Note: the PDK is modified. The flow below ran on IHP SG13G2 with a modified .lib file, in which the cells' delays, pin capacitances and power were randomly rescaled. The results are therefore not those of the original IHP SG13G2. The other PDK files (.lef, .gds, wire RC) are unchanged.

### src/rtl/fsm_step_pkg.sv
// Shared types for the FSM demo step controller: mode codes, play states, counter widths.
// Latency: none (declarations only).
// Backpressure: none.
package fsm_step_pkg;

  typedef enum logic [1:0] {
    MODE_HOLD   = 2'b00,
    MODE_FREE   = 2'b01,
    MODE_SINGLE = 2'b10,
    MODE_PLAY   = 2'b11
  } mode_e;

  typedef enum logic [1:0] {
    IDLE = 2'b00,
    RUN  = 2'b01,
    DONE = 2'b10
  } play_state_e;

  localparam int STEP_CNT_W = 8;
  localparam int PAT_LEN_W  = 5;

  // Lengths beyond the pattern register width play the whole register.
  function automatic logic [PAT_LEN_W-1:0] clamp_len(input logic [PAT_LEN_W-1:0] len,
                                                     input int max_len);
    if (int'(len) > max_len) return PAT_LEN_W'(max_len);
    return len;
  endfunction

endpackage

### src/rtl/fsm_step_controller_if.sv
// Board-side control bundle of the step controller: mode, divider, pattern and step outputs.
// Latency: none (wiring only).
// Backpressure: none; every strobe is a single-cycle pulse with no handshake.
interface fsm_step_controller_if #(
  parameter int DIV_WIDTH   = 27,
  parameter int PAT_LEN_MAX = 16
);
  import fsm_step_pkg::*;

  mode_e                  mode;
  logic                   div_load;
  logic [DIV_WIDTH-1:0]   div_value;
  logic                   btn;
  logic                   x_in;
  logic                   pat_load;
  logic [PAT_LEN_MAX-1:0] pat_data;
  logic [PAT_LEN_W-1:0]   pat_len;
  logic                   start;
  logic                   step_en;
  logic                   x_out;
  logic                   busy;
  logic                   done;
  logic [STEP_CNT_W-1:0]  step_count;

  // Board / host side: drives the controls, watches the step outputs.
  modport master (
    output mode, div_load, div_value, btn, x_in, pat_load, pat_data, pat_len, start,
    input  step_en, x_out, busy, done, step_count
  );

  // Controller side.
  modport slave (
    input  mode, div_load, div_value, btn, x_in, pat_load, pat_data, pat_len, start,
    output step_en, x_out, busy, done, step_count
  );

endinterface

### src/rtl/btn_debounce.sv
// Push-button conditioner: 2-FF synchronizer, stability filter, one-cycle pulse on accepted rise.
// Latency: press is high 2 + DEB_CYCLES cycles after a clean raw rise.
// Backpressure: none; press is a free-running pulse, release produces nothing.
module btn_debounce #(
  parameter int DEB_CYCLES = 1000000
) (
  input  logic clk,
  input  logic rst,
  input  logic btn,
  output logic press
);

  localparam int            CW       = (DEB_CYCLES > 1) ? $clog2(DEB_CYCLES) : 1;
  localparam logic [CW-1:0] CNT_LAST = CW'(DEB_CYCLES - 1);
  localparam logic [CW-1:0] CNT_ONE  = CW'(1);

  logic          sync_1;
  logic          sync_2;
  logic          level;
  logic [CW-1:0] stable_cnt;

  // Bring the raw button into the clk domain.
  always_ff @(posedge clk) begin
    if (rst) begin
      sync_1 <= 1'b0;
      sync_2 <= 1'b0;
    end else begin
      sync_1 <= btn;
      sync_2 <= sync_1;
    end
  end

  // Accept a new level only after it has differed from the current one for DEB_CYCLES cycles.
  always_ff @(posedge clk) begin
    if (rst) begin
      level      <= 1'b0;
      stable_cnt <= '0;
      press      <= 1'b0;
    end else begin
      press <= 1'b0;
      if (sync_2 == level) begin
        stable_cnt <= '0;
      end else if (stable_cnt == CNT_LAST) begin
        level      <= sync_2;
        stable_cnt <= '0;
        press      <= sync_2;
      end else begin
        stable_cnt <= stable_cnt + CNT_ONE;
      end
    end
  end

endmodule

### src/rtl/fsm_step_controller.sv
// Step sequencer for FSM demos: divider, button single-step or pattern playback -> step_en/x_out.
// Latency: FREE step every P cycles; SINGLE step 2+DEB_CYCLES+1 after press; PLAY step on each tick.
// Backpressure: none; all outputs are registered pulses/levels, step_en never two cycles in a row.
module fsm_step_controller #(
  parameter int DIV_WIDTH   = 27,
  parameter int DIV_DEFAULT = 20000000,
  parameter int DEB_CYCLES  = 1000000,
  parameter int PAT_LEN_MAX = 16
) (
  input  logic                 clk,
  input  logic                 rst,
  fsm_step_controller_if.slave bus
);
  import fsm_step_pkg::*;

  localparam int                    PTR_W      = (PAT_LEN_MAX > 1) ? $clog2(PAT_LEN_MAX) : 1;
  localparam logic [DIV_WIDTH-1:0]  DIV_ONE    = DIV_WIDTH'(1);
  localparam logic [DIV_WIDTH-1:0]  PERIOD_MIN = DIV_WIDTH'(2);
  localparam logic [DIV_WIDTH-1:0]  PERIOD_RST = (DIV_DEFAULT < 2) ? PERIOD_MIN
                                                                   : DIV_WIDTH'(DIV_DEFAULT);
  localparam logic [PTR_W-1:0]      PTR_ONE    = PTR_W'(1);
  localparam logic [PAT_LEN_W-1:0]  LEN_ONE    = PAT_LEN_W'(1);
  localparam logic [STEP_CNT_W-1:0] STEP_ONE   = STEP_CNT_W'(1);

  // Divider
  logic [DIV_WIDTH-1:0] div_cnt;
  logic [DIV_WIDTH-1:0] div_period;
  logic                 tick;

  assign tick = (div_cnt == div_period - DIV_ONE);

  // Free-running 0..P-1 counter; a load restarts it from zero with the clamped period.
  always_ff @(posedge clk) begin
    if (rst) begin
      div_cnt    <= '0;
      div_period <= PERIOD_RST;
    end else if (bus.div_load) begin
      div_cnt    <= '0;
      div_period <= (bus.div_value < PERIOD_MIN) ? PERIOD_MIN : bus.div_value;
    end else if (tick) begin
      div_cnt <= '0;
    end else begin
      div_cnt <= div_cnt + DIV_ONE;
    end
  end

  // Switch input: synchronizer only, it is sampled on step edges so bounce is harmless.
  logic x_sync_1;
  logic x_sync_2;

  // Bring the raw switch bit into the clk domain.
  always_ff @(posedge clk) begin
    if (rst) begin
      x_sync_1 <= 1'b0;
      x_sync_2 <= 1'b0;
    end else begin
      x_sync_1 <= bus.x_in;
      x_sync_2 <= x_sync_1;
    end
  end

  logic press;

  btn_debounce #(
    .DEB_CYCLES (DEB_CYCLES)
  ) u_btn_debounce (
    .clk   (clk),
    .rst   (rst),
    .btn   (bus.btn),
    .press (press)
  );

  // Step request for the switch-driven modes; PLAY is handled by the FSM itself.
  logic src_step;

  // Select the step source for FREE/SINGLE.
  always_comb begin
    src_step = 1'b0;
    case (bus.mode)
      MODE_FREE:   src_step = tick;
      MODE_SINGLE: src_step = press;
      default:     src_step = 1'b0;
    endcase
  end

  // Play FSM and registered outputs
  play_state_e             state;
  logic [PAT_LEN_MAX-1:0]  pat_q;
  logic [PAT_LEN_W-1:0]    len_q;
  logic [PTR_W-1:0]        ptr;
  logic                    step_q;
  logic                    x_q;
  logic                    busy_q;
  logic                    done_q;
  logic [STEP_CNT_W-1:0]   step_cnt_q;
  logic                    play_start;

  // A same-cycle load takes precedence, so start is only honoured without pat_load.
  assign play_start = bus.start && (bus.mode == MODE_PLAY) && (len_q != '0) && !bus.pat_load;

  // Playback sequencing plus the shared step/x/count outputs; the !step_q guard keeps
  // step_en from ever lasting two cycles even across a mode change.
  always_ff @(posedge clk) begin
    if (rst) begin
      state      <= IDLE;
      pat_q      <= '0;
      len_q      <= '0;
      ptr        <= '0;
      step_q     <= 1'b0;
      x_q        <= 1'b0;
      busy_q     <= 1'b0;
      done_q     <= 1'b0;
      step_cnt_q <= '0;
    end else begin
      step_q <= 1'b0;
      done_q <= 1'b0;

      if (src_step && !step_q) begin
        step_q     <= 1'b1;
        x_q        <= x_sync_2;
        step_cnt_q <= step_cnt_q + STEP_ONE;
      end

      case (state)
        IDLE: begin
          if (bus.pat_load) begin
            pat_q <= bus.pat_data;
            len_q <= clamp_len(bus.pat_len, PAT_LEN_MAX);
          end else if (play_start) begin
            state  <= RUN;
            ptr    <= PTR_W'(len_q - LEN_ONE);
            busy_q <= 1'b1;
          end
        end
        RUN: begin
          if (bus.mode != MODE_PLAY) begin
            state  <= IDLE;
            busy_q <= 1'b0;
          end else if (tick && !step_q) begin
            step_q     <= 1'b1;
            x_q        <= pat_q[ptr];
            step_cnt_q <= step_cnt_q + STEP_ONE;
            ptr        <= ptr - PTR_ONE;
            if (ptr == '0) begin
              state  <= DONE;
              busy_q <= 1'b0;
            end
          end
        end
        DONE: begin
          done_q <= 1'b1;
          state  <= IDLE;
        end
        default: state <= IDLE;
      endcase
    end
  end

  assign bus.step_en    = step_q;
  assign bus.x_out      = x_q;
  assign bus.busy       = busy_q;
  assign bus.done       = done_q;
  assign bus.step_count = step_cnt_q;

endmodule

### src/flat_wrapper.sv
// flat-port wrapper written by rule: the top's interface ports become plain ports
module fsm_step_controller_flat import fsm_step_pkg::*;
#(
  parameter int DIV_WIDTH   = 27,
  parameter int DIV_DEFAULT = 20000000,
  parameter int DEB_CYCLES  = 1000000,
  parameter int PAT_LEN_MAX = 16
)
  (clk, rst, bus_mode, bus_div_load, bus_div_value, bus_btn, bus_x_in, bus_pat_load, bus_pat_data, bus_pat_len, bus_start, bus_step_en, bus_x_out, bus_busy, bus_done, bus_step_count);
  fsm_step_controller_if #(.DIV_WIDTH(DIV_WIDTH), .PAT_LEN_MAX(PAT_LEN_MAX)) bus_i ();
  input  logic clk;
  input  logic rst;
  input wire logic [$bits(bus_i.mode)-1:0] bus_mode;
  input wire logic [$bits(bus_i.div_load)-1:0] bus_div_load;
  input wire logic [$bits(bus_i.div_value)-1:0] bus_div_value;
  input wire logic [$bits(bus_i.btn)-1:0] bus_btn;
  input wire logic [$bits(bus_i.x_in)-1:0] bus_x_in;
  input wire logic [$bits(bus_i.pat_load)-1:0] bus_pat_load;
  input wire logic [$bits(bus_i.pat_data)-1:0] bus_pat_data;
  input wire logic [$bits(bus_i.pat_len)-1:0] bus_pat_len;
  input wire logic [$bits(bus_i.start)-1:0] bus_start;
  output wire logic [$bits(bus_i.step_en)-1:0] bus_step_en;
  output wire logic [$bits(bus_i.x_out)-1:0] bus_x_out;
  output wire logic [$bits(bus_i.busy)-1:0] bus_busy;
  output wire logic [$bits(bus_i.done)-1:0] bus_done;
  output wire logic [$bits(bus_i.step_count)-1:0] bus_step_count;
  assign bus_i.mode = bus_mode;
  assign bus_i.div_load = bus_div_load;
  assign bus_i.div_value = bus_div_value;
  assign bus_i.btn = bus_btn;
  assign bus_i.x_in = bus_x_in;
  assign bus_i.pat_load = bus_pat_load;
  assign bus_i.pat_data = bus_pat_data;
  assign bus_i.pat_len = bus_pat_len;
  assign bus_i.start = bus_start;
  assign bus_step_en = bus_i.step_en;
  assign bus_x_out = bus_i.x_out;
  assign bus_busy = bus_i.busy;
  assign bus_done = bus_i.done;
  assign bus_step_count = bus_i.step_count;
  fsm_step_controller #(.DIV_WIDTH(DIV_WIDTH), .DIV_DEFAULT(DIV_DEFAULT), .DEB_CYCLES(DEB_CYCLES), .PAT_LEN_MAX(PAT_LEN_MAX)) u_core (.clk(clk), .rst(rst), .bus(bus_i));
endmodule
### config.mk
export PLATFORM = ihp-sg13g2
export DESIGN_NAME = fsm_step_controller_flat
export DESIGN_NICKNAME = d
export VERILOG_FILES = /design/src/rtl/fsm_step_pkg.sv /design/src/rtl/fsm_step_controller_if.sv /design/src/rtl/btn_debounce.sv /design/src/rtl/fsm_step_controller.sv /design/src/flat_wrapper.sv
export SDC_FILE = /design/constraint.sdc
export NUM_CORES = 1
export LEC_CHECK = 0
export ABC_AREA = 1
export ABC_CLOCK_PERIOD_IN_PS = 2000
export BUFFER_PORTS_ARGS = -buffer_cell sg13g2_buf_2
export CELL_PAD_IN_SITES_DETAIL_PLACEMENT = 1
export CELL_PAD_IN_SITES_GLOBAL_PLACEMENT = 2
export CORE_MARGIN = 20
export CORE_UTILIZATION = 37
export DETAILED_ROUTE_END_ITERATION = 6
export LIB_FILES = /design/modified/sg13g2_stdcell_typ_1p20V_25C.lib
export PLACE_DENSITY_LB_ADDON = 0.3
export SETUP_SLACK_MARGIN = 0.3
export SLEW_MARGIN = 20
export SYNTH_ARGS = -nofsm -noshare
export SYNTH_HDL_FRONTEND = slang
export SYNTH_SLANG_ARGS = --single-unit
### constraint.sdc
create_clock -name clk -period 2 [get_ports clk]
set_clock_uncertainty 0.05 [all_clocks]
set_input_delay 0.4 -clock clk [delete_from_list [all_inputs] [get_ports clk]]
set_output_delay 0.4 -clock clk [all_outputs]
set_load 0.02 [all_outputs]
### ihp-sg13g2_excerpts/config.mk
# Excerpt of ihp-sg13g2/config.mk
# The design's config.mk overrides what is set with ?=.
export DONT_USE_CELLS += \
sg13g2_lgcp_1 \
sg13g2_sighold \
sg13g2_slgcp_1 \
sg13g2_dfrbp_2
export IO_PLACER_V ?= Metal2
export IO_PLACER_H ?= Metal3
export CORE_MARGIN ?= 17.5
export PLACE_DENSITY ?= 0.65
export MIN_ROUTING_LAYER    ?= Metal2
export MAX_ROUTING_LAYER    ?= Metal5
### ihp-sg13g2_excerpts/tech.lef
# Excerpt of ihp-sg13g2/lef/sg13g2_tech.lef
LAYER Metal1
  TYPE ROUTING ;
  DIRECTION HORIZONTAL ;
  PITCH 0.42 ;
  WIDTH 0.16 ;
END Metal1
LAYER Metal2
  TYPE ROUTING ;
  DIRECTION VERTICAL ;
  PITCH 0.48 ;
  WIDTH 0.20 ;
END Metal2
LAYER Metal3
  TYPE ROUTING ;
  DIRECTION HORIZONTAL ;
  PITCH 0.42 ;
  WIDTH 0.20 ;
END Metal3
LAYER Metal4
  TYPE ROUTING ;
  DIRECTION VERTICAL ;
  PITCH 0.48 ;
  WIDTH 0.20 ;
END Metal4
LAYER Metal5
  TYPE ROUTING ;
  DIRECTION HORIZONTAL ;
  PITCH 0.42 ;
  WIDTH 0.20 ;
END Metal5
# Excerpt of ihp-sg13g2/lef/sg13g2_stdcell.lef
SITE CoreSite
  CLASS CORE ;
  SIZE 0.48 BY 3.78 ;
END CoreSite
### ihp-sg13g2_excerpts/setRC.tcl
# Excerpt of ihp-sg13g2/setRC.tcl
# kohm/um and pF/um, for estimates until the routed wires are extracted.
set_layer_rc -layer Metal2 -resistance 2.53519E-03 -capacitance 1.69121E-04
set_layer_rc -layer Metal3 -resistance 1.54329E-03 -capacitance 1.82832E-04
set_layer_rc -layer Metal4 -resistance 6.31424E-04 -capacitance 1.66454E-04
set_layer_rc -layer Metal5 -resistance 6.84051E-04 -capacitance 8.57431E-05
set_wire_rc -signal -resistance 2.07259E-03 -capacitance 1.73072E-04
set_wire_rc -clock -resistance 2.48603E-03 -capacitance 1.44812E-04
### ihp-sg13g2_excerpts/modified/cells.lib
/* modified .lib (not the original values) */
/* An excerpt, not the whole library; the values are the modified ones that the flow read. It holds,
   for a selection of cell families, the type with the most instances after synthesis (run 1). Some
   cells of the worst setup path after layout (run 1) are included. Delay tables are given for some
   arcs of that path, cut to the rows and columns near its slews and loads. The other tables are
   samples, cut to their first index points. Other cells, attributes and tables are omitted. */
/* /design/modified/sg13g2_stdcell_typ_1p20V_25C.lib (modified) */
library (sg13g2_stdcell_typ_1p20V_25C) {
  delay_model : table_lookup;
  capacitive_load_unit (1,pf);
  leakage_power_unit : "1pW";
  time_unit : "1ns";
  voltage_unit : "1V";
  nom_voltage : 1.2;
  power_lut_template (POWER_7x7ds1) {
    variable_1 : input_transition_time;
    variable_2 : total_output_net_capacitance;
  }
  lu_table_template (TIMING_DELAY_7x7ds1) {
    variable_1 : input_net_transition;
    variable_2 : total_output_net_capacitance;
  }
  power_lut_template (passive_POWER_7x1ds1) {
    variable_1 : input_transition_time;
  }
  cell (sg13g2_a21o_1) {
    area : 12.7008;
    cell_leakage_power : 117.139;
    pin (X) {
      direction : "output";
      function : "((A1*A2)+B1)";
      timing () {
        related_pin : "A1";
        timing_sense : positive_unate;
        timing_type : combinational;
        cell_rise (TIMING_DELAY_7x7ds1) {
          index_1 ("0.0186, 0.0966, 0.174");
          index_2 ("0.001, 0.0234");
          values ( \
            "0.0533073, 0.0999636", \
            "0.0769844, 0.123723", \
            "0.0937642, 0.141244" \
          );
        }
      }
    }
    pin (A1) {
      direction : "input";
      capacitance : 0.00255453;
      rise_capacitance : 0.00254738;
      fall_capacitance : 0.00256168;
    }
    pin (A2) {
      direction : "input";
      capacitance : 0.0026389;
      rise_capacitance : 0.00268031;
      fall_capacitance : 0.00259748;
    }
    pin (B1) {
      direction : "input";
      capacitance : 0.00247373;
      rise_capacitance : 0.0025342;
      fall_capacitance : 0.00241327;
    }
  }
  cell (sg13g2_buf_1) {
    area : 7.2576;
    cell_leakage_power : 77.2219;
    pin (X) {
      direction : "output";
      function : "A";
      timing () {
        related_pin : "A";
        timing_sense : positive_unate;
        timing_type : combinational;
        cell_fall (TIMING_DELAY_7x7ds1) {
          index_1 ("0.0186, 0.0966");
          index_2 ("0.001, 0.0234");
          values ( \
            "0.0495364, 0.101418", \
            "0.0803524, 0.133608" \
          );
        }
      }
    }
    pin (A) {
      direction : "input";
      capacitance : 0.00194652;
      rise_capacitance : 0.00197175;
      fall_capacitance : 0.00192128;
    }
  }
  cell (sg13g2_dfrbpq_1) {
    area : 48.9888;
    cell_leakage_power : 316.52;
    pin (Q) {
      direction : "output";
      function : "IQ";
    }
    pin (CLK) {
      direction : "input";
      capacitance : 0.00235423;
      rise_capacitance : 0.00252395;
      fall_capacitance : 0.00215622;
      internal_power () {
        rise_power (passive_POWER_7x1ds1) {
          index_1 ("0.0186, 0.0966");
          values ( \
            "0.0108259, 0.0104473" \
          );
        }
      }
    }
    pin (D) {
      direction : "input";
      capacitance : 0.00120668;
      rise_capacitance : 0.0011981;
      fall_capacitance : 0.00121526;
    }
    pin (RESET_B) {
      direction : "input";
      capacitance : 0.00432366;
      rise_capacitance : 0.0043321;
      fall_capacitance : 0.00431662;
    }
    ff (IQ,IQN) {
      clear : "RESET_B'";
      clocked_on : "CLK";
      next_state : "D";
    }
  }
  cell (sg13g2_dfrbpq_2) {
    area : 50.8032;
    pin (Q) {
      direction : "output";
      function : "IQ";
      timing () {
        related_pin : "CLK";
        timing_sense : non_unate;
        timing_type : rising_edge;
        cell_fall (TIMING_DELAY_7x7ds1) {
          index_1 ("0.0186, 0.0966, 0.174");
          index_2 ("0.001, 0.0468");
          values ( \
            "0.0934058, 0.128335", \
            "0.114449, 0.149337", \
            "0.128625, 0.163511" \
          );
        }
      }
    }
    pin (CLK) {
      direction : "input";
      capacitance : 0.0023622;
      rise_capacitance : 0.00253221;
      fall_capacitance : 0.00216385;
    }
    pin (D) {
      direction : "input";
      capacitance : 0.00120979;
      rise_capacitance : 0.00120133;
      fall_capacitance : 0.00121825;
    }
    pin (RESET_B) {
      direction : "input";
      capacitance : 0.00436111;
      rise_capacitance : 0.00436992;
      fall_capacitance : 0.00435378;
    }
    ff (IQ,IQN) {
      clear : "RESET_B'";
      clocked_on : "CLK";
      next_state : "D";
    }
  }
  cell (sg13g2_inv_1) {
    area : 5.4432;
    cell_leakage_power : 35.2818;
    pin (Y) {
      direction : "output";
      function : "!(A)";
      timing () {
        related_pin : "A";
        timing_sense : negative_unate;
        timing_type : combinational;
        cell_rise (TIMING_DELAY_7x7ds1) {
          index_1 ("0.0186, 0.0966, 0.174");
          index_2 ("0.001, 0.0234");
          values ( \
            "0.0111049, 0.0458443", \
            "0.02151, 0.0687847", \
            "0.026708, 0.0869562" \
          );
        }
      }
      internal_power () {
        related_pin : "A";
        rise_power (POWER_7x7ds1) {
          index_1 ("0.0186, 0.0966");
          index_2 ("0.001, 0.0234");
          values ( \
            "0.00220164, 0.00283117", \
            "0.00220098, 0.00248073" \
          );
        }
      }
    }
    pin (A) {
      direction : "input";
      capacitance : 0.00283878;
      rise_capacitance : 0.00289001;
      fall_capacitance : 0.00278755;
    }
  }
  cell (sg13g2_nand2_1) {
    area : 7.2576;
    cell_leakage_power : 62.5591;
    pin (Y) {
      direction : "output";
      function : "!(A*B)";
      internal_power () {
        related_pin : "B";
        rise_power (POWER_7x7ds1) {
          index_1 ("0.0186, 0.0966");
          index_2 ("0.001, 0.0234");
          values ( \
            "0.00163043, 0.00175375", \
            "0.00150292, 0.00163996" \
          );
        }
      }
    }
    pin (A) {
      direction : "input";
      capacitance : 0.00251076;
      rise_capacitance : 0.00254705;
      fall_capacitance : 0.00247447;
    }
    pin (B) {
      direction : "input";
      capacitance : 0.00259096;
      rise_capacitance : 0.00269355;
      fall_capacitance : 0.00248837;
    }
  }
  cell (sg13g2_nand2_2) {
    area : 10.8864;
    pin (Y) {
      direction : "output";
      function : "!(A*B)";
      timing () {
        related_pin : "A";
        timing_sense : negative_unate;
        timing_type : combinational;
        cell_rise (TIMING_DELAY_7x7ds1) {
          index_1 ("0.0186, 0.0966");
          index_2 ("0.001, 0.0468");
          values ( \
            "0.0102224, 0.0433465", \
            "0.0194859, 0.064676" \
          );
        }
      }
    }
    pin (A) {
      direction : "input";
      capacitance : 0.00486471;
      rise_capacitance : 0.00494527;
      fall_capacitance : 0.00478416;
    }
    pin (B) {
      direction : "input";
      capacitance : 0.00497042;
      rise_capacitance : 0.00517851;
      fall_capacitance : 0.00476234;
    }
  }
  cell (sg13g2_nand3_1) {
    area : 9.072;
    pin (Y) {
      direction : "output";
      function : "!(A*B*C)";
      timing () {
        related_pin : "B";
        timing_sense : negative_unate;
        timing_type : combinational;
        cell_rise (TIMING_DELAY_7x7ds1) {
          index_1 ("0.0186, 0.0966");
          index_2 ("0.001, 0.0234, 0.039");
          values ( \
            "0.0147686, 0.0465477, 0.068211", \
            "0.0285235, 0.0682115, 0.09046" \
          );
        }
      }
    }
    pin (A) {
      direction : "input";
      capacitance : 0.0025054;
      rise_capacitance : 0.00253669;
      fall_capacitance : 0.00247411;
    }
    pin (B) {
      direction : "input";
      capacitance : 0.00261826;
      rise_capacitance : 0.00270997;
      fall_capacitance : 0.00252654;
    }
    pin (C) {
      direction : "input";
      capacitance : 0.00259188;
      rise_capacitance : 0.00269722;
      fall_capacitance : 0.00248654;
    }
  }
  cell (sg13g2_nor2_1) {
    area : 7.2576;
    cell_leakage_power : 67.168;
    pin (Y) {
      direction : "output";
      function : "!(A+B)";
      timing () {
        related_pin : "A";
        timing_sense : negative_unate;
        timing_type : combinational;
        cell_rise (TIMING_DELAY_7x7ds1) {
          index_1 ("0.0186, 0.0966, 0.174");
          index_2 ("0.001, 0.0234, 0.039");
          values ( \
            "0.0356557, 0.146979, 0.223292", \
            "0.055769, 0.173434, 0.250003", \
            "0.0666978, 0.196517, 0.274062" \
          );
        }
      }
    }
    pin (A) {
      direction : "input";
      capacitance : 0.00258458;
      rise_capacitance : 0.00256035;
      fall_capacitance : 0.0026088;
    }
    pin (B) {
      direction : "input";
      capacitance : 0.0024812;
      rise_capacitance : 0.00254385;
      fall_capacitance : 0.00241854;
    }
  }
  cell (sg13g2_o21ai_1) {
    area : 9.072;
    cell_leakage_power : 108.91;
    pin (Y) {
      direction : "output";
      function : "!((A1+A2)*B1)";
      timing () {
        related_pin : "A1";
        timing_sense : negative_unate;
        timing_type : combinational;
        cell_rise (TIMING_DELAY_7x7ds1) {
          index_1 ("0.0186, 0.0966");
          index_2 ("0.001, 0.0234");
          values ( \
            "0.0347576, 0.116286", \
            "0.0495811, 0.133137" \
          );
        }
      }
    }
    pin (A1) {
      direction : "input";
      capacitance : 0.00316926;
      rise_capacitance : 0.00325633;
      fall_capacitance : 0.00308218;
    }
    pin (A2) {
      direction : "input";
      capacitance : 0.00314016;
      rise_capacitance : 0.00331589;
      fall_capacitance : 0.00296444;
    }
    pin (B1) {
      direction : "input";
      capacitance : 0.00301705;
      rise_capacitance : 0.00310164;
      fall_capacitance : 0.00293246;
    }
  }
  cell (sg13g2_or4_1) {
    area : 14.5152;
    cell_leakage_power : 146.449;
    pin (X) {
      direction : "output";
      function : "(A+B+C+D)";
      timing () {
        related_pin : "A";
        timing_sense : positive_unate;
        timing_type : combinational;
        cell_rise (TIMING_DELAY_7x7ds1) {
          index_1 ("0.0186, 0.0966, 0.174");
          index_2 ("0.001, 0.0234, 0.039");
          values ( \
            "0.0506625, 0.102893, 0.136032", \
            "0.0829725, 0.135089, 0.168238", \
            "0.105299, 0.158341, 0.191371" \
          );
        }
      }
    }
    pin (A) {
      direction : "input";
      capacitance : 0.00209616;
      rise_capacitance : 0.00210683;
      fall_capacitance : 0.00208549;
    }
    pin (B) {
      direction : "input";
      capacitance : 0.00202269;
      rise_capacitance : 0.00205112;
      fall_capacitance : 0.00199427;
    }
    pin (C) {
      direction : "input";
      capacitance : 0.00199616;
      rise_capacitance : 0.00203745;
      fall_capacitance : 0.00195487;
    }
    pin (D) {
      direction : "input";
      capacitance : 0.00192965;
      rise_capacitance : 0.00201412;
      fall_capacitance : 0.00184519;
    }
  }
  cell (sg13g2_tiehi) {
    area : 7.2576;
    cell_leakage_power : 64.4534;
    pin (L_HI) {
      direction : "output";
      function : "1";
    }
  }
  cell (sg13g2_xnor2_1) {
    area : 14.5152;
    cell_leakage_power : 144.128;
    pin (Y) {
      direction : "output";
      function : "!(A^B)";
      timing () {
        related_pin : "A";
        timing_sense : non_unate;
        timing_type : combinational;
        cell_rise (TIMING_DELAY_7x7ds1) {
          index_1 ("0.0186, 0.0966, 0.174");
          index_2 ("0.001, 0.0234");
          values ( \
            "0.0407971, 0.139811", \
            "0.0614534, 0.163937", \
            "0.0742854, 0.184775" \
          );
        }
      }
    }
    pin (A) {
      direction : "input";
      capacitance : 0.0069148;
      rise_capacitance : 0.00695563;
      fall_capacitance : 0.00687398;
    }
    pin (B) {
      direction : "input";
      capacitance : 0.00625862;
      rise_capacitance : 0.00628482;
      fall_capacitance : 0.00623242;
    }
  }
}
The following results are with the modified .lib, not the original.
---- Word-level counts from Yosys, hierarchy flattened ----
Cells that the tools add are included.
cells by class
  $add $sub $neg .......................... 6
  $lt $le $gt $ge ......................... 3
  equal/unequal tests ..................... 15
  muxes and demuxes ....................... 40
  bitwise gates (word level) .............. 2
  reductions and logical operators ........ 19
operators by type and width
  operator                                                                        number
  8-bit 2-to-1 mux                                                                4
  27-bit by 1-bit adder with 27-bit output (second input constant)                1
  27-bit == test                                                                  1
  27-bit by 2-bit less-than comparator with 1-bit output (second input constant)  1
  27-bit 2-to-1 mux                                                               1
  27-bit by 1-bit subtractor with 27-bit output (second input constant)           1
  20-bit by 1-bit adder with 20-bit output (second input constant)                1
  20-bit == test (second input constant)                                          1
  1-bit 2-to-1 mux                                                                19
  4-bit 2-to-1 mux                                                                4
  2-bit 2-to-1 mux                                                                5
  5-bit 2-to-1 mux                                                                2
  5-bit AND reduction                                                             2
  3-bit OR reduction                                                              3
  8-bit by 1-bit adder with 8-bit output (second input constant)                  1
  4-bit case mux with 2 select lines                                              1
  4-bit by 1-bit subtractor with 4-bit output (second input constant)             2
  2-bit == test (second input constant)                                           3
  2-bit inequality test (second input constant)                                   3
  3-bit by 1-bit inequality test with 1-bit output (second input constant)        2
  5-bit > comparator (second input constant)                                      1
  1-bit logical AND                                                               5
  4-bit by 5-bit less-than comparator with 1-bit output (second input constant)   1
  5-bit nonzero test                                                              1
  other kinds (13)                                                                19
word-level totals
  register bits ........................... 119
  output and inout bits ................... 12
  word-level logic and storage cells ...... 103

---- Longest topological paths before layout ----
Gate-level depths: netlist (run 1).
  depth after elaboration ................. 8
  gate-level depth with buffers ........... 50
  gate-level depth less buffers ........... 50

---- By module ----
A second synthesis (run 1) with hierarchy kept.
unflattened totals
  cells, all modules ...................... 945
  area, all modules ....................... 12256.0 um2
by module, submodules not included
  module               instances  cells each  area each (um2)  sequential area each (um2)
  fsm_step_controller  1          797         10098.6          4653.9
  btn_debounce         1          148         2157.3           1175.7

---- Worst setup path before layout (run 1) ----
Ideal clock, no wire load.
  kind .................................... reg-to-reg
  start point ............................. reg u_core.div_period[3]
  end point ............................... reg u_core.step_cnt_q[7] (netlist: u_core.bus.step_count[7])
  arrival time ............................ 1.334 ns
  required time ........................... 1.887 ns
  path slack .............................. 0.553 ns
  cell stages (with the launch flop) ...... 33
  cell sequence ........................... dfrbpq_1 inv_4 nand4_1 inv_1 nand4_1 inv_1 nand4_1 inv_2 nand4_1 inv_2 nand4_1 inv_2 nand4_1 inv_2 nand4_1 inv_2 nand4_1 inv_2 nand2_1 nand3_1 nand3_1 inv_2 nand3_1 nand2b_2 nand2_2 nand4_1 inv_1 nand4_1 inv_2 nand2_2 nand2_1 nand3_1 inv_1
between the ends
  word-level cells in the longest chain between the ends .. 8
RTL lines
  element                                            RTL line                    source
  start, declared                                    fsm_step_controller.sv:27   logic [DIV_WIDTH-1:0] div_period;
  start signal, assigned                             fsm_step_controller.sv:39   div_period <= (bus.div_value < PERIOD_MIN) ? PERIOD_MIN : bus.div_value;
  27-bit by 1-bit subtractor with 27-bit output (*)  fsm_step_controller.sv:30   assign tick = (div_cnt == div_period - DIV_ONE);
  27-bit == test (*)                                 fsm_step_controller.sv:30
  1-bit case mux with 2 select lines                 fsm_step_controller.sv:79   case (bus.mode)
  1-bit logical AND                                  fsm_step_controller.sv:118  if (src_step && !step_q) begin
  8-bit 2-to-1 mux                                   fsm_step_controller.sv:118
  8-bit 2-to-1 mux                                   fsm_step_controller.sv:139  end else if (tick && !step_q) begin
  8-bit 2-to-1 mux                                   fsm_step_controller.sv:136  if (bus.mode != MODE_PLAY) begin
  8-bit 2-to-1 mux (*)                               fsm_step_controller.sv:124  case (state)
  end signal, assigned                               fsm_step_controller.sv:121  step_cnt_q <= step_cnt_q + STEP_ONE;
  end signal, assigned                               fsm_step_controller.sv:142  step_cnt_q <= step_cnt_q + STEP_ONE;
  end, declared                                      fsm_step_controller.sv:95   logic [STEP_CNT_W-1:0] step_cnt_q;
Every way passes the cells marked *; elsewhere a longest branch is shown, timed or not.
A chain may end at the register's enable or synchronous reset.

---- Worst setup path after layout (run 1) ----
  start point ............................. reg u_core.div_period[0]
  end point ............................... reg u_core.step_cnt_q[2] (netlist: u_core.bus.step_count[2])
Same word-level chain as after synthesis.

---- Cells and area after synthesis (run 1), for the excerpt's cell types ----
cells by type
  cell type         number  area of all instances (um2)
  inv_1             261     1420.7
  nand2_1           240     1741.8
  nand3_1           123     1115.9
  dfrbpq_1          119     5829.7
  o21ai_1           51      462.7
  a21o_1            21      266.7
  buf_1             18      130.6
  or4_1             8       116.1
  xnor2_1           4       58.1
  nor2_1            3       21.8
  nand2_2           2       21.8
  tiehi             1       7.3
  other types (12)  94      912.3
  all cells         945     12105.4

---- Cell delays on the worst setup path of the routed design (run 1) ----
With extracted wires. A load is pins plus wire; the timer also models wire resistance, so a delay can differ from the table's value at that load.
start of the path
  kind .................................... reg-to-reg
  launch clock arrival .................... 0.3204 ns
arcs
  cell type       arc     edges       input wire delay (ns)  input slew (ns)  fanout  load capacitance (pF)  arc delay (ns)
  dfrbpq_2        CLK->Q  rise->fall  0.0000                 0.0204           3       0.0128                 0.1028
  inv_2           A->Y    fall->rise  0.0001                 0.0184           4       0.0168                 0.0219
  nand4_1         D->Y    rise->fall  0.0001                 0.0216           2       0.0076                 0.0681
  inv_1           A->Y    fall->rise  0.0000                 0.0576           1       0.0047                 0.0231
  nand4_1         A->Y    rise->fall  0.0000                 0.0183           4       0.0158                 0.0876
  inv_1           A->Y    fall->rise  0.0003                 0.1005           1       0.0030                 0.0261
  nand4_1         A->Y    rise->fall  0.0000                 0.0198           3       0.0159                 0.0883
  inv_2           A->Y    fall->rise  0.0002                 0.1010           2       0.0102                 0.0286
  nand4_1         A->Y    rise->fall  0.0000                 0.0223           2       0.0119                 0.0728
  inv_2           A->Y    fall->rise  0.0002                 0.0802           2       0.0072                 0.0228
  nand4_1         A->Y    rise->fall  0.0001                 0.0176           2       0.0109                 0.0678
  inv_2           A->Y    fall->rise  0.0001                 0.0749           2       0.0070                 0.0218
  [7 not listed]  n/a     n/a         n/a                    n/a              n/a     n/a                    n/a
  nand3_1         A->Y    fall->rise  0.0001                 0.0371           1       0.0037                 0.0198
  nand3_1         C->Y    rise->fall  0.0000                 0.0183           2       0.0101                 0.0561
  inv_2           A->Y    fall->rise  0.0001                 0.0514           2       0.0082                 0.0198
  nand3_1         C->Y    rise->fall  0.0001                 0.0157           2       0.0077                 0.0483
  nand2b_2        A_N->Y  fall->fall  0.0001                 0.0422           3       0.0114                 0.0596
  nand2_2         A->Y    fall->rise  0.0001                 0.0296           4       0.0166                 0.0233
  nand4_1         A->Y    rise->fall  0.0003                 0.0227           4       0.0144                 0.0827
  buf_1           A->X    fall->fall  0.0001                 0.0932           1       0.0070                 0.0931
  buf_1           A->X    fall->fall  0.0001                 0.0307           1       0.0051                 0.0638
  buf_1           A->X    fall->fall  0.0000                 0.0242           1       0.0034                 0.0573
  nand3_1         B->Y    fall->rise  0.0000                 0.0197           1       0.0052                 0.0209
  inv_1           A->Y    rise->fall  0.0000                 0.0258           1       0.0032                 0.0146
at the end point
  arrival time ............................ 1.8639 ns
  required time ........................... 2.2133 ns
  path slack .............................. 0.3494 ns

The following results are with the modified .lib, not the original.
==> impl_results.md, run 1 <==
- Yosys cell types: 24
- Fmax: 0.6058 GHz
- Metal4 Routed Length: 121 um
- Top_reg_cell synth: dfrbpq_1
- Initial DRC count: 162
- Final Max Tran Viols: 0
- Failing checks: fanout limit
- Aggregate global routing overflow: 0
- Worst Path Arrival: 1860 ps
- P_leak: between 1000 and 1500 nW
- Share of cells above drive strength 1: 13.18%
- Mapped Cells: 945
- Setup ws final: ~350 ps
- Crit Path Max Fanout: 4
- CTS H-tree lvls: 5
- Max IR drop VDD: 6.736 mV
- CORE AREA: around 32000 um2
- Cell Rows: 47
- P per Cell Area: 504.5 nW/um2
- Vias post-DR: 6058
- Number of tapcells: 0
- Synth warn: 1
- Net count, final: around 1300
- Initial DRT Pass Iterations: 4
- Yosys top cell area share: 48.16%
- Clock Sink Count: 119
- Place WS: 217.6 ps
- Clk root buf: buf_8
- Post-route setup TNS: 0 ps
- Post-DP Area: 13610 um2
- Initial antenna violation count: 0
- Max stage delay cell, worst path: dfrbpq_2
- Critical path's largest stage delay: approximately 100 ps
- Worst slew margin: 91.93%
- Antenna cells: 0
- TritonCTS buffer count: just under 50
- DIE AREA: 48790 um2
- Die X: 220.9 um
- Tmin final: approximately 1700 ps
- DIE HEIGHT: 220.9 um
- Top Ports: 69
- Wire length on Metal2: 13510 um
- Max-fanout violation count: 1
- RePlAce Congestion: 0.5047
- Synthesized cell area: 12110 um2
- Post-DP HPWL: 18080 um
- Initial Util: 37.75%
- Post-synthesis sequential area ratio: 48.16%
- Setup violators final: 0
- Top cells by count, synth: inv_1, nand2_1, nand3_1
- All-Layer GR Usage: 6.564%
- I/O Buffers: 68
- CTS tree: built
- Period utilisation layout: 82.53%
- Status: finished with violations
- Clock transition at path regs: approximately 20 ps
- DR WL/cell: 19.19 um
- Final-report hold violation count: 0
- Crit start category: register
- # hold bufs at CTS: 0
- Clock tree buffer depth: 3
- Yosys reg bits: ~120
- Count leader, synth: inv_1
- Max-Cap Viols: 0
- Post-Route WL: 23590 um
- Library cell with the largest summed area after synthesis: dfrbpq_1
- Hold crit path type: register to register
- First-pass GRT wire length: 37780 um
- Worst skew pair latency: 330 ps
- Routed wl Metal3: approximately 10000 um
- RSZ-0062 raised after global routing: true
- Design area: 15520 um2
- Drt via density: 4.929
- Largest net degree at the start of global routing: 17
- DRC viols: 0
- Critical path class: register to register
- Hold Slack: 81.72 ps
- Post-route ant nets: 0
- Top cell by count, worst path: nand4_1
- Area grow syn2layout: 28.22%
- Worst-margin pin slew: 202.4 ps
- Vias in the first global route: 6406
- CP Capture Type: register
- CP required: roughly 2200 ps
- Largest cells by area after synthesis: dfrbpq_1, nand2_1, inv_1
- Avg Inst Size Synth: 12.81 um2
-- stage by stage --
stage / instances / total power, mW / utilization (%)
4_1_cts: 1199 / 7.867 / 47.52
5_1_grt: 1229 / 8.072 / 48.41
6_report: 1229 / 7.830 / 48.41
2_1_floorplan: 1063 / 3.443 / -
3_3_place_gp: 1136 / 3.556 / 42.46
3_5_place_dp: 1136 / 3.559 / 42.46
-- sequential cells by signal, indices dropped and copies added, names as in the netlist --
signal	count
u_core.div_cnt	27
u_core.div_period	27
u_core.u_btn_debounce.stable_cnt	20
u_core.pat_q	16
u_core.bus.step_count	8
u_core.len_q	5
u_core.ptr	4
u_core.state	2
u_core.bus.busy	1
u_core.bus.done	1
u_core.bus.step_en	1
u_core.bus.x_out	1
u_core.u_btn_debounce.level	1
u_core.u_btn_debounce.press	1
u_core.u_btn_debounce.sync_1	1
u_core.u_btn_debounce.sync_2	1
u_core.x_sync_1	1
u_core.x_sync_2	1
-- logic make-up (layout without fill, tap and decap cells) --
logic type	after synthesis	after routing	synth area share, %
compound gates	80	80	6.742
xor+xnor	5	5	0.5995
buf+inv	292	458	13.64
flops	119	119	48.16
simple gates	448	448	30.80
other cells	1	119	0.05995
-- per-layer routing --
| metal | global-route usage [%] | part of all wire [%] | vias to the layer above |
|---|---|---|---|
| Metal1 | - | - | 3423 |
| Metal2 | 16.73 | 57 | 2604 |
| Metal3 | 10.24 | 42 | 31 |
| Metal4 | 0 | 0.51 | 0 |
| Metal5 | 0 | 0 | - |
-- path summary, 6_finish.rpt --
path                                                start  slack (ps)                                       to  cells after the start
hold / removal    u_core.u_btn_debounce.sync_1$_SDFF_PP0_          80  u_core.u_btn_debounce.sync_2$_SDFF_PP0_                      2
setup reg to reg        u_core.div_period[0]$_SDFFE_PP0P_         350      u_core.bus.step_count[2]$_SDFF_PP0_                     30
setup / recovery        u_core.div_period[0]$_SDFFE_PP0P_         350      u_core.bus.step_count[2]$_SDFF_PP0_                     30
hold reg to reg   u_core.u_btn_debounce.sync_1$_SDFF_PP0_          80  u_core.u_btn_debounce.sync_2$_SDFF_PP0_                      2
-- layout by cell type, fill, tap and decap left out --
cell type | netlist | layout
or2_1 | 1 | 1
nand2_2 | 2 | 19
a21o_1 | 21 | 21
a22oi_1 | 8 | 8
nor3_1 | 2 | 2
nand2b_1 | 41 | 41
buf_8 | 0 | 33
dfrbpq_2 | 0 | 4
nand4_1 | 23 | 23
o21ai_1 | 51 | 51
tiehi | 1 | 119
inv_1 | 261 | 261
nor4_1 | 2 | 2
buf_1 | 18 | 59
inv_2 | 11 | 11
xnor2_1 | 4 | 4
buf_16 | 0 | 16
nand3b_1 | 2 | 2
inv_4 | 1 | 1
nand2_1 | 240 | 223
nor2_1 | 3 | 3
xor2_1 | 1 | 1
nand3_1 | 123 | 123
dfrbpq_1 | 119 | 115
buf_2 | 1 | 77
or4_1 | 8 | 8
nand2b_2 | 1 | 1
-- timing repair --
| action | 4_1_cts | 5_1_grt |
|---|---|---|
| resized for setup | 0 | 21 |
| pin swaps | 1 | 6 |
| endpoints found under the setup margin | 5 | 34 |
| setup buffers | 5 | 30 |
| gates cloned | 0 | 0 |
-- layout make-up --
cell class              count  area [um2]
tie cells                 119       863.7
repair buffers            127        1045
flip-flops and latches    119        5837
multi-input cells         533        4679
fillers                  2370       16540
inverters                 273        1511
clock buffers              58        1586
-- power breakdown --
part	internal [mW]	switching [mW]
Sequential	3.22	0.0206
Clock	3.42	0.849
Combinational	0.134	0.179
-- critical path, delay by kind of cell (launching register included) --
family                 cells  cell delay [ps]
AND/OR/NAND/NOR           16              980
flip-flops                 1              100
buffers and inverters     14              450
No activity file was read; power rests on OpenSTA's default activity.
==> inputs of run 2 (changes only) <==
ABC_CLOCK_PERIOD_IN_PS = 1350   (was 2000)
CORE_UTILIZATION = 33   (was 37)
clock period = 1.35 ns   (was 2 ns; I/O delays follow)
The following results are with the modified .lib, not the original.
==> impl_results.md, run 2 (synthesis gave the netlist of run 1 again) <==
- Vias in the first global route: 6974 (+8.9%)
- Most common library cell in the layout ignoring fill and taps: inv_1
- Period utilisation layout: 112.4% (+30 points)
- Finished Layout Cells: 1345 (+9.4%)
- Largest registers: u_core.div_cnt: 27 flops, u_core.div_period: 27 flops, u_core.u_btn_debounce.stable_cnt: 20 flops
- Crit start category: register
- Cell Rows: 49 (+4.3%)
- Max stage delay cell, worst path: dfrbpq_2
- Most frequent cells in the layout: inv_1, nand2_1, buf_1
- Worst skew pair latency: 330 ps (about the same)
- Aggregate global routing overflow: 0 (unchanged)
- Antenna cells: 0 (unchanged)
- Setup violators final: 44 (+44)
- Final Power: 11.72 mW (+50%)
- Max-fanout violation count: 1 (unchanged)
- Worst slew margin: 92.31% (+0.39 points)
- Initial DRC count: 129 (-20%)
- Max-Cap Viols: 0 (unchanged)
- Status: finished with violations
- All-Layer GR Usage: 6.329% (-0.24 points)
- Design area: 16860 um2 (+8.6%)
- Post-Route WL: 25000 um (+6.0%)
- Net count, final: 1394 (+9.0%)
- P per Cell Area: 694.8 nW/um2 (+38%)
- Top cell by count, worst path: nand4_1
- Crit Path Max Fanout: 4 (unchanged)
- DIE HEIGHT: 231.5 um (+4.8%)
- Clk root buf: buf_8
- Top Ports: 69 (unchanged)
- Worst Path Arrival: 1730 ps (-130 ps)
- DRC viols: 0 (unchanged)
- Post-route setup TNS: -3813 ps (-3813 ps)
- Placed insts: 1229 (+8.2%)
- Failing checks: fanout limit, setup timing
- I/O Buffers: 68 (unchanged)
- Hold Slack: 21.79 ps (-59.93 ps)
- Setup ws final: -167.3 ps (-516.7 ps)
- Initial DRT Pass Iterations: 4 (unchanged)
- Final-report hold violation count: 0 (unchanged)
- CORE AREA: 35380 um2 (+10%)
- Vias post-DR: 6344 (+4.7%)
- Worst-margin pin slew: 192.7 ps (-9.707 ps)
- Max IR drop VDD: 13.54 mV (+100%)
- CTS tree: built
- Number of tapcells: 0 (unchanged)
- Initial antenna violation count: 0 (unchanged)
- Critical path class: register to register
- RePlAce Congestion: 0.5286 (+4.7%)
- Final Max Tran Viols: 0 (unchanged)
- Post-DP HPWL: 19370 um (+7.2%)
- Fill count: 2610 (+10%)
- Initial Util: 34.21% (-3.5 points)
- DR WL/cell: 18.59 um (-3.2%)
- RSZ-0062 raised after global routing: true
- Clock Sink Count: 119 (unchanged)
- Post-DP Area: 14380 um2 (+5.7%)
- P_leak: 1147 nW (+13%)
- Critical path's largest stage delay: 100 ps (about the same)
- Fmax: 0.6591 GHz (+8.8%)
- Clock tree buffer depth: 3 (unchanged)
- Die X: 231.5 um (+4.8%)
- Tmin final: 1517 ps (-133.3 ps)
- CP required: 1560 ps (-650 ps)
- Clock transition at path regs: 20 ps (about the same)
- Drt via density: 4.717 (-4.3%)
- Post-route ant nets: 0 (unchanged)
- TritonCTS buffer count: 49 (unchanged)
- CP Capture Type: register
- Area grow syn2layout: 39.30%
- Share of cells above drive strength 1: 16.58% (+3.4 points)
- First-pass GRT wire length: 40500 um (+7.2%)
- Largest net degree at the start of global routing: 17 (unchanged)
- DIE AREA: 53610 um2 (+9.9%)
- CTS H-tree lvls: 5 (unchanged)
- Hold crit path type: input pin to register
## run 2: cell types whose count changed in the layout (fill, tap and decap cells not counted), sizes merged
| cell | previous run | this run |
|---|---|---|
| dlygate4sd3 | 0 | 22 |
| buf | 185 | 279 |
## run 2: worst paths after layout
path / startpoint / end / slack (ps) / cells past startpoint
worst max register to register: u_core.div_period[0]$_SDFFE_PP0P_ / u_core.bus.step_count[5]$_SDFF_PP0_ / -170 / 30
worst max-delay path: u_core.div_period[0]$_SDFFE_PP0P_ / u_core.bus.step_count[5]$_SDFF_PP0_ / -170 / 30
worst min register to register: u_core.u_btn_debounce.sync_1$_SDFF_PP0_ / u_core.u_btn_debounce.sync_2$_SDFF_PP0_ / 80 / 2
worst min-delay path: bus_div_value[2] / u_core.div_period[2]$_SDFFE_PP0P_ / 20 / 3
## run 2: what timing repair did
item                                   4_1_cts  5_1_grt
gates cloned                                 0        0
hold buffers                                18        4
pin swaps                                    6        6
gates resized for setup                     40       24
setup endpoints to repair                   49       47
endpoints found under the hold margin       18        4
setup buffers                               14       21
## run 2: per-layer routing
layer / GRT usage [%] / vias to the layer above / wire, um
Metal1: - / 3656 / -
Metal2: 15.24 / 2656 / 13700
Metal3: 10.50 / 32 / 11120
Metal4: 0.06478 / 0 / 178
Metal5: 0 / - / 0
## run 2: final cells by class
| cell class | instances | area (um2) | area share (%) |
|---|---|---|---|
| Tie cell | 119 | 863.7 | 5.122 |
| Multi-Input combinational cell | 533 | 4781 | 28.35 |
| Timing Repair Buffer | 242 | 2241 | 13.29 |
| Inverter | 273 | 1550 | 9.189 |
| Clock buffer | 59 | 1593 | 9.447 |
| Sequential cell | 119 | 5835 | 34.60 |
## run 2: power by group
part           total (mW)  switching, mW  internal (mW)
registers            4.80         0.0309           4.77
logic               0.571          0.280          0.291
clock network        6.34           1.26           5.08
## run 2: worst max-delay path: cells and delay by family, from the launching register on
| kind | cells | cell delay [ps] |
|---|---|---|
| DFF | 1 | 100 |
| and+or+nand+nor | 17 | 980 |
| buffers and inverters | 13 | 340 |
## run 2: metrics by stage
stage                     worst slack (ps)  utilization, %
after global placement              -107.5           40.65
after CTS                           -161.6           46.83
final                               -167.3           47.66
after floorplan                     -90.66               -
after global routing                -390.7           47.66
after detailed placement            -163.9           40.65
==> inputs of run 3 (changes only) <==
ABC_AREA = default   (was 1)
CORE_MARGIN = 24   (was 20)
CORE_UTILIZATION = 36   (was 33)
The following results are with the modified .lib, not the original.
==> impl_results.md, run 3 <==
- Final Max Tran Viols: 0 (unchanged)
- Routed wl Metal3: 10520 um (-5.4%)
- DIE HEIGHT: 231.3 um (-0.12%)
- Failing checks: fanout limit, setup timing
- Largest registers: u_core.div_cnt: 27 flops, u_core.div_period: 27 flops, u_core.u_btn_debounce.stable_cnt: 20 flops
- RSZ-0062 raised after global routing: true
- Wire length on Metal2: 16080 um (+17%)
- Yosys reg bits: 119 (unchanged)
- Metal4 Routed Length: 388 um (+120%)
- Avg Inst Size Synth: 15.99 um2 (+25%)
- CTS H-tree lvls: 5 (unchanged)
- Share of cells above drive strength 1: 18.36% (+1.8 points)
- Final Power: 11.71 mW (about the same)
- Top Ports: 69 (unchanged)
- Aggregate global routing overflow: 0 (unchanged)
- P_leak: 1039 nW (-9.4%)
- Design area: 16190 um2 (-4.0%)
- Hold depth: 3 (unchanged)
- Top cells by count, synth: nand2_1, dfrbpq_1, nor2_1
- Count leader, synth: nand2_1
- RePlAce Congestion: 0.5186 (-1.9%)
- Utilization after layout: 49.84% (+2.2 points)
- Antenna cells: 0 (unchanged)
- Max-fanout violation count: 1 (unchanged)
- Synthesized cell area: 12090 um2 (-0.13%)
- Vias in the first global route: 6332 (-9.2%)
- Mapped Cells: 756 (-20%)
- DIE AREA: 53480 um2 (-0.24%)
- Status: finished with violations
- TritonCTS buffer count: 49 (unchanged)
- Crit start category: register
- Post-DP HPWL: 21380 um (+10%)
- Library cell with the largest summed area after synthesis: dfrbpq_1
- Worst slew margin: 86.16% (-6.2 points)
- Die X: 231.3 um (-0.12%)
- Worst skew pair latency: 320 ps (about the same)
- CORE AREA: 32490 um2 (-8.2%)
- Worst-margin pin slew: 347.0 ps (+154.3 ps)
- Setup violators final: 44 (unchanged)
- Setup ws final: -119.3 ps (+47.98 ps)
- Initial Util: 37.21% (+3.0 points)
- Post-Route WL: 26990 um (+8.0%)
- Cell Rows: 47 (-4.1%)
- P per Cell Area: 723.3 nW/um2 (+4.1%)
- Fmax: 0.6806 GHz (+3.3%)
- Drt via density: 5.360 (+14%)
- Hold crit path type: input pin to register
- Period utilisation layout: 108.8% (-3.6 points)
- Max layer used: Metal4
- Post-synthesis sequential area ratio: 48.22% (+0.065 points)
- Initial DRT Pass Iterations: 4 (unchanged)
- Net count, final: 1123 (-19%)
- First-pass GRT wire length: 42520 um (+5.0%)
- Yosys cell types: 34 (+42%)
- Area grow syn2layout: 33.93%
- Initial antenna violation count: 0 (unchanged)
- All-Layer GR Usage: 6.781% (+0.45 points)
- Yosys top cell area share: 48.22% (+0.065 points)
- Fill count: 2225 (-15%)
- Clock transition at path regs: 30 ps (about the same)
- Initial DRC count: 255 (+98%)
- Max-Cap Viols: 0 (unchanged)
- Synth warn: 1 (unchanged)
- Most common library cell in the layout ignoring fill and taps: nand2_1
- Worst Path Arrival: 1670 ps (-60 ps)
- Largest net degree at the start of global routing: 17 (unchanged)
- I/O Buffers: 68 (unchanged)
- CP required: 1560 ps (about the same)
- CTS tree: built
- Crit Path Max Fanout: 4 (unchanged)
- Max IR drop VDD: 25.78 mV (+90%)
- DRC viols: 0 (unchanged)
- Critical path class: register to register
- Most frequent cells in the layout: nand2_1, dfrbpq_1, tiehi
- Worst R2R Path Depth: 9 (-70%)
- Post-DP Area: 13930 um2 (-3.2%)
- Post-route setup TNS: -3236 ps (+577.8 ps)
- Clock Sink Count: 119 (unchanged)
- Number of tapcells: 0 (unchanged)
- Clk root buf: buf_8
- Largest cells by area after synthesis: dfrbpq_1, nand2_1, xnor2_1
- Tmin final: 1469 ps (-47.98 ps)
- Clock tree buffer depth: 3 (unchanged)
- CP Capture Type: register
- Final-report hold violation count: 0 (unchanged)
- Post-route ant nets: 0 (unchanged)
- Vias post-DR: 5751 (-9.3%)
- DR WL/cell: 25.15 um (+35%)
- Top_reg_cell synth: dfrbpq_1
## run 3: cell count changes in the layout (fill, tap and decap cells not counted), moves of 33 or more
| cell | change |
|---|---|
| inv_1 | -217 |
| nand3_1 | -96 |
| nand2_1 | -74 |
| a21oi_1 | +49 |
| nor2_1 | +46 |
| buf_1 | -45 |
| nand2_2 | -44 |
| xnor2_1 | +37 |
| o21ai_1 | -34 |
| nand2b_1 | -33 |
## run 3: path summary, 6_finish.rpt
path / from / to / slack [ps]
worst max-delay path: u_core.div_period[0]$_SDFFE_PP0P_ / u_core.bus.step_count[4]$_SDFF_PP0_ / -120
worst min-delay path: bus_pat_data[13] / u_core.pat_q[13]$_SDFFE_PP0P_ / 20
worst max register to register: u_core.div_period[0]$_SDFFE_PP0P_ / u_core.bus.step_count[4]$_SDFF_PP0_ / -120
worst min register to register: u_core.pat_q[9]$_SDFFE_PP0P_ / u_core.pat_q[9]$_SDFFE_PP0P_ / 110
## run 3: where the power goes
part | total [mW] | switching, mW | internal [mW]
logic | 0.587 | 0.277 | 0.310
clock network | 6.31 | 1.24 | 5.07
registers | 4.81 | 0.0420 | 4.77
total | 11.7 | 1.56 | 10.1
## run 3: routing by layer
layer   track usage (%)  up-vias
Metal1                -     3164
Metal2            18.36     2530
Metal3            9.610       57
Metal4           0.1290        0
Metal5                0        -
## run 3: repair_timing
action | 4_1_cts | 5_1_grt
setup buffers | 12 | 4
setup endpoints to repair | 53 | 44
endpoints found under the hold margin | 11 | 7
resized for setup | 29 | 8
hold buffers | 11 | 7
pin swaps | 12 | 15
## run 3: cells by family after synthesis
logic type             count (synthesis)  synth area share, %
AND/OR/NAND/NOR                      374                27.35
flip-flops                           119                48.22
AO/OA/AOI/OAI                         88                7.187
buffers and inverters                 85                5.133
XOR/XNOR                              71                8.525
multiplexers                          18                3.527
other                                  1              0.06003
## run 3: final cells by class
type	count	area (um2)	share of cell area, %
timing repair buffer	203	1931	11.92
inverter	23	125.2	0.7732
tie	119	863.7	5.334
clock buffer	58	1586	9.794
sequential	119	5830	36.00
multi-input combinational	551	5857	36.17
## run 3: through the flow
stage                     setup WS (ps)  hold WS [ps]  instances
after floorplan                  -207.9         94.29        874
final                            -119.3         20.72       1073
after detailed placement         -244.1         107.4        981
after global placement           -205.1         103.0        981
after CTS                        -123.0        0.2379       1062
after global routing             -222.1         1.070       1073
## run 3: worst max-delay path: stages, from the launching register on
cell and delay, ps:
dfrbpq_1 100, or4_1 180, or4_1 150, nor4_2 100
mux2_1 170, or4_1 180, nor4_2 160, a21oi_2 90
nor3_2 90, mux2_1 150
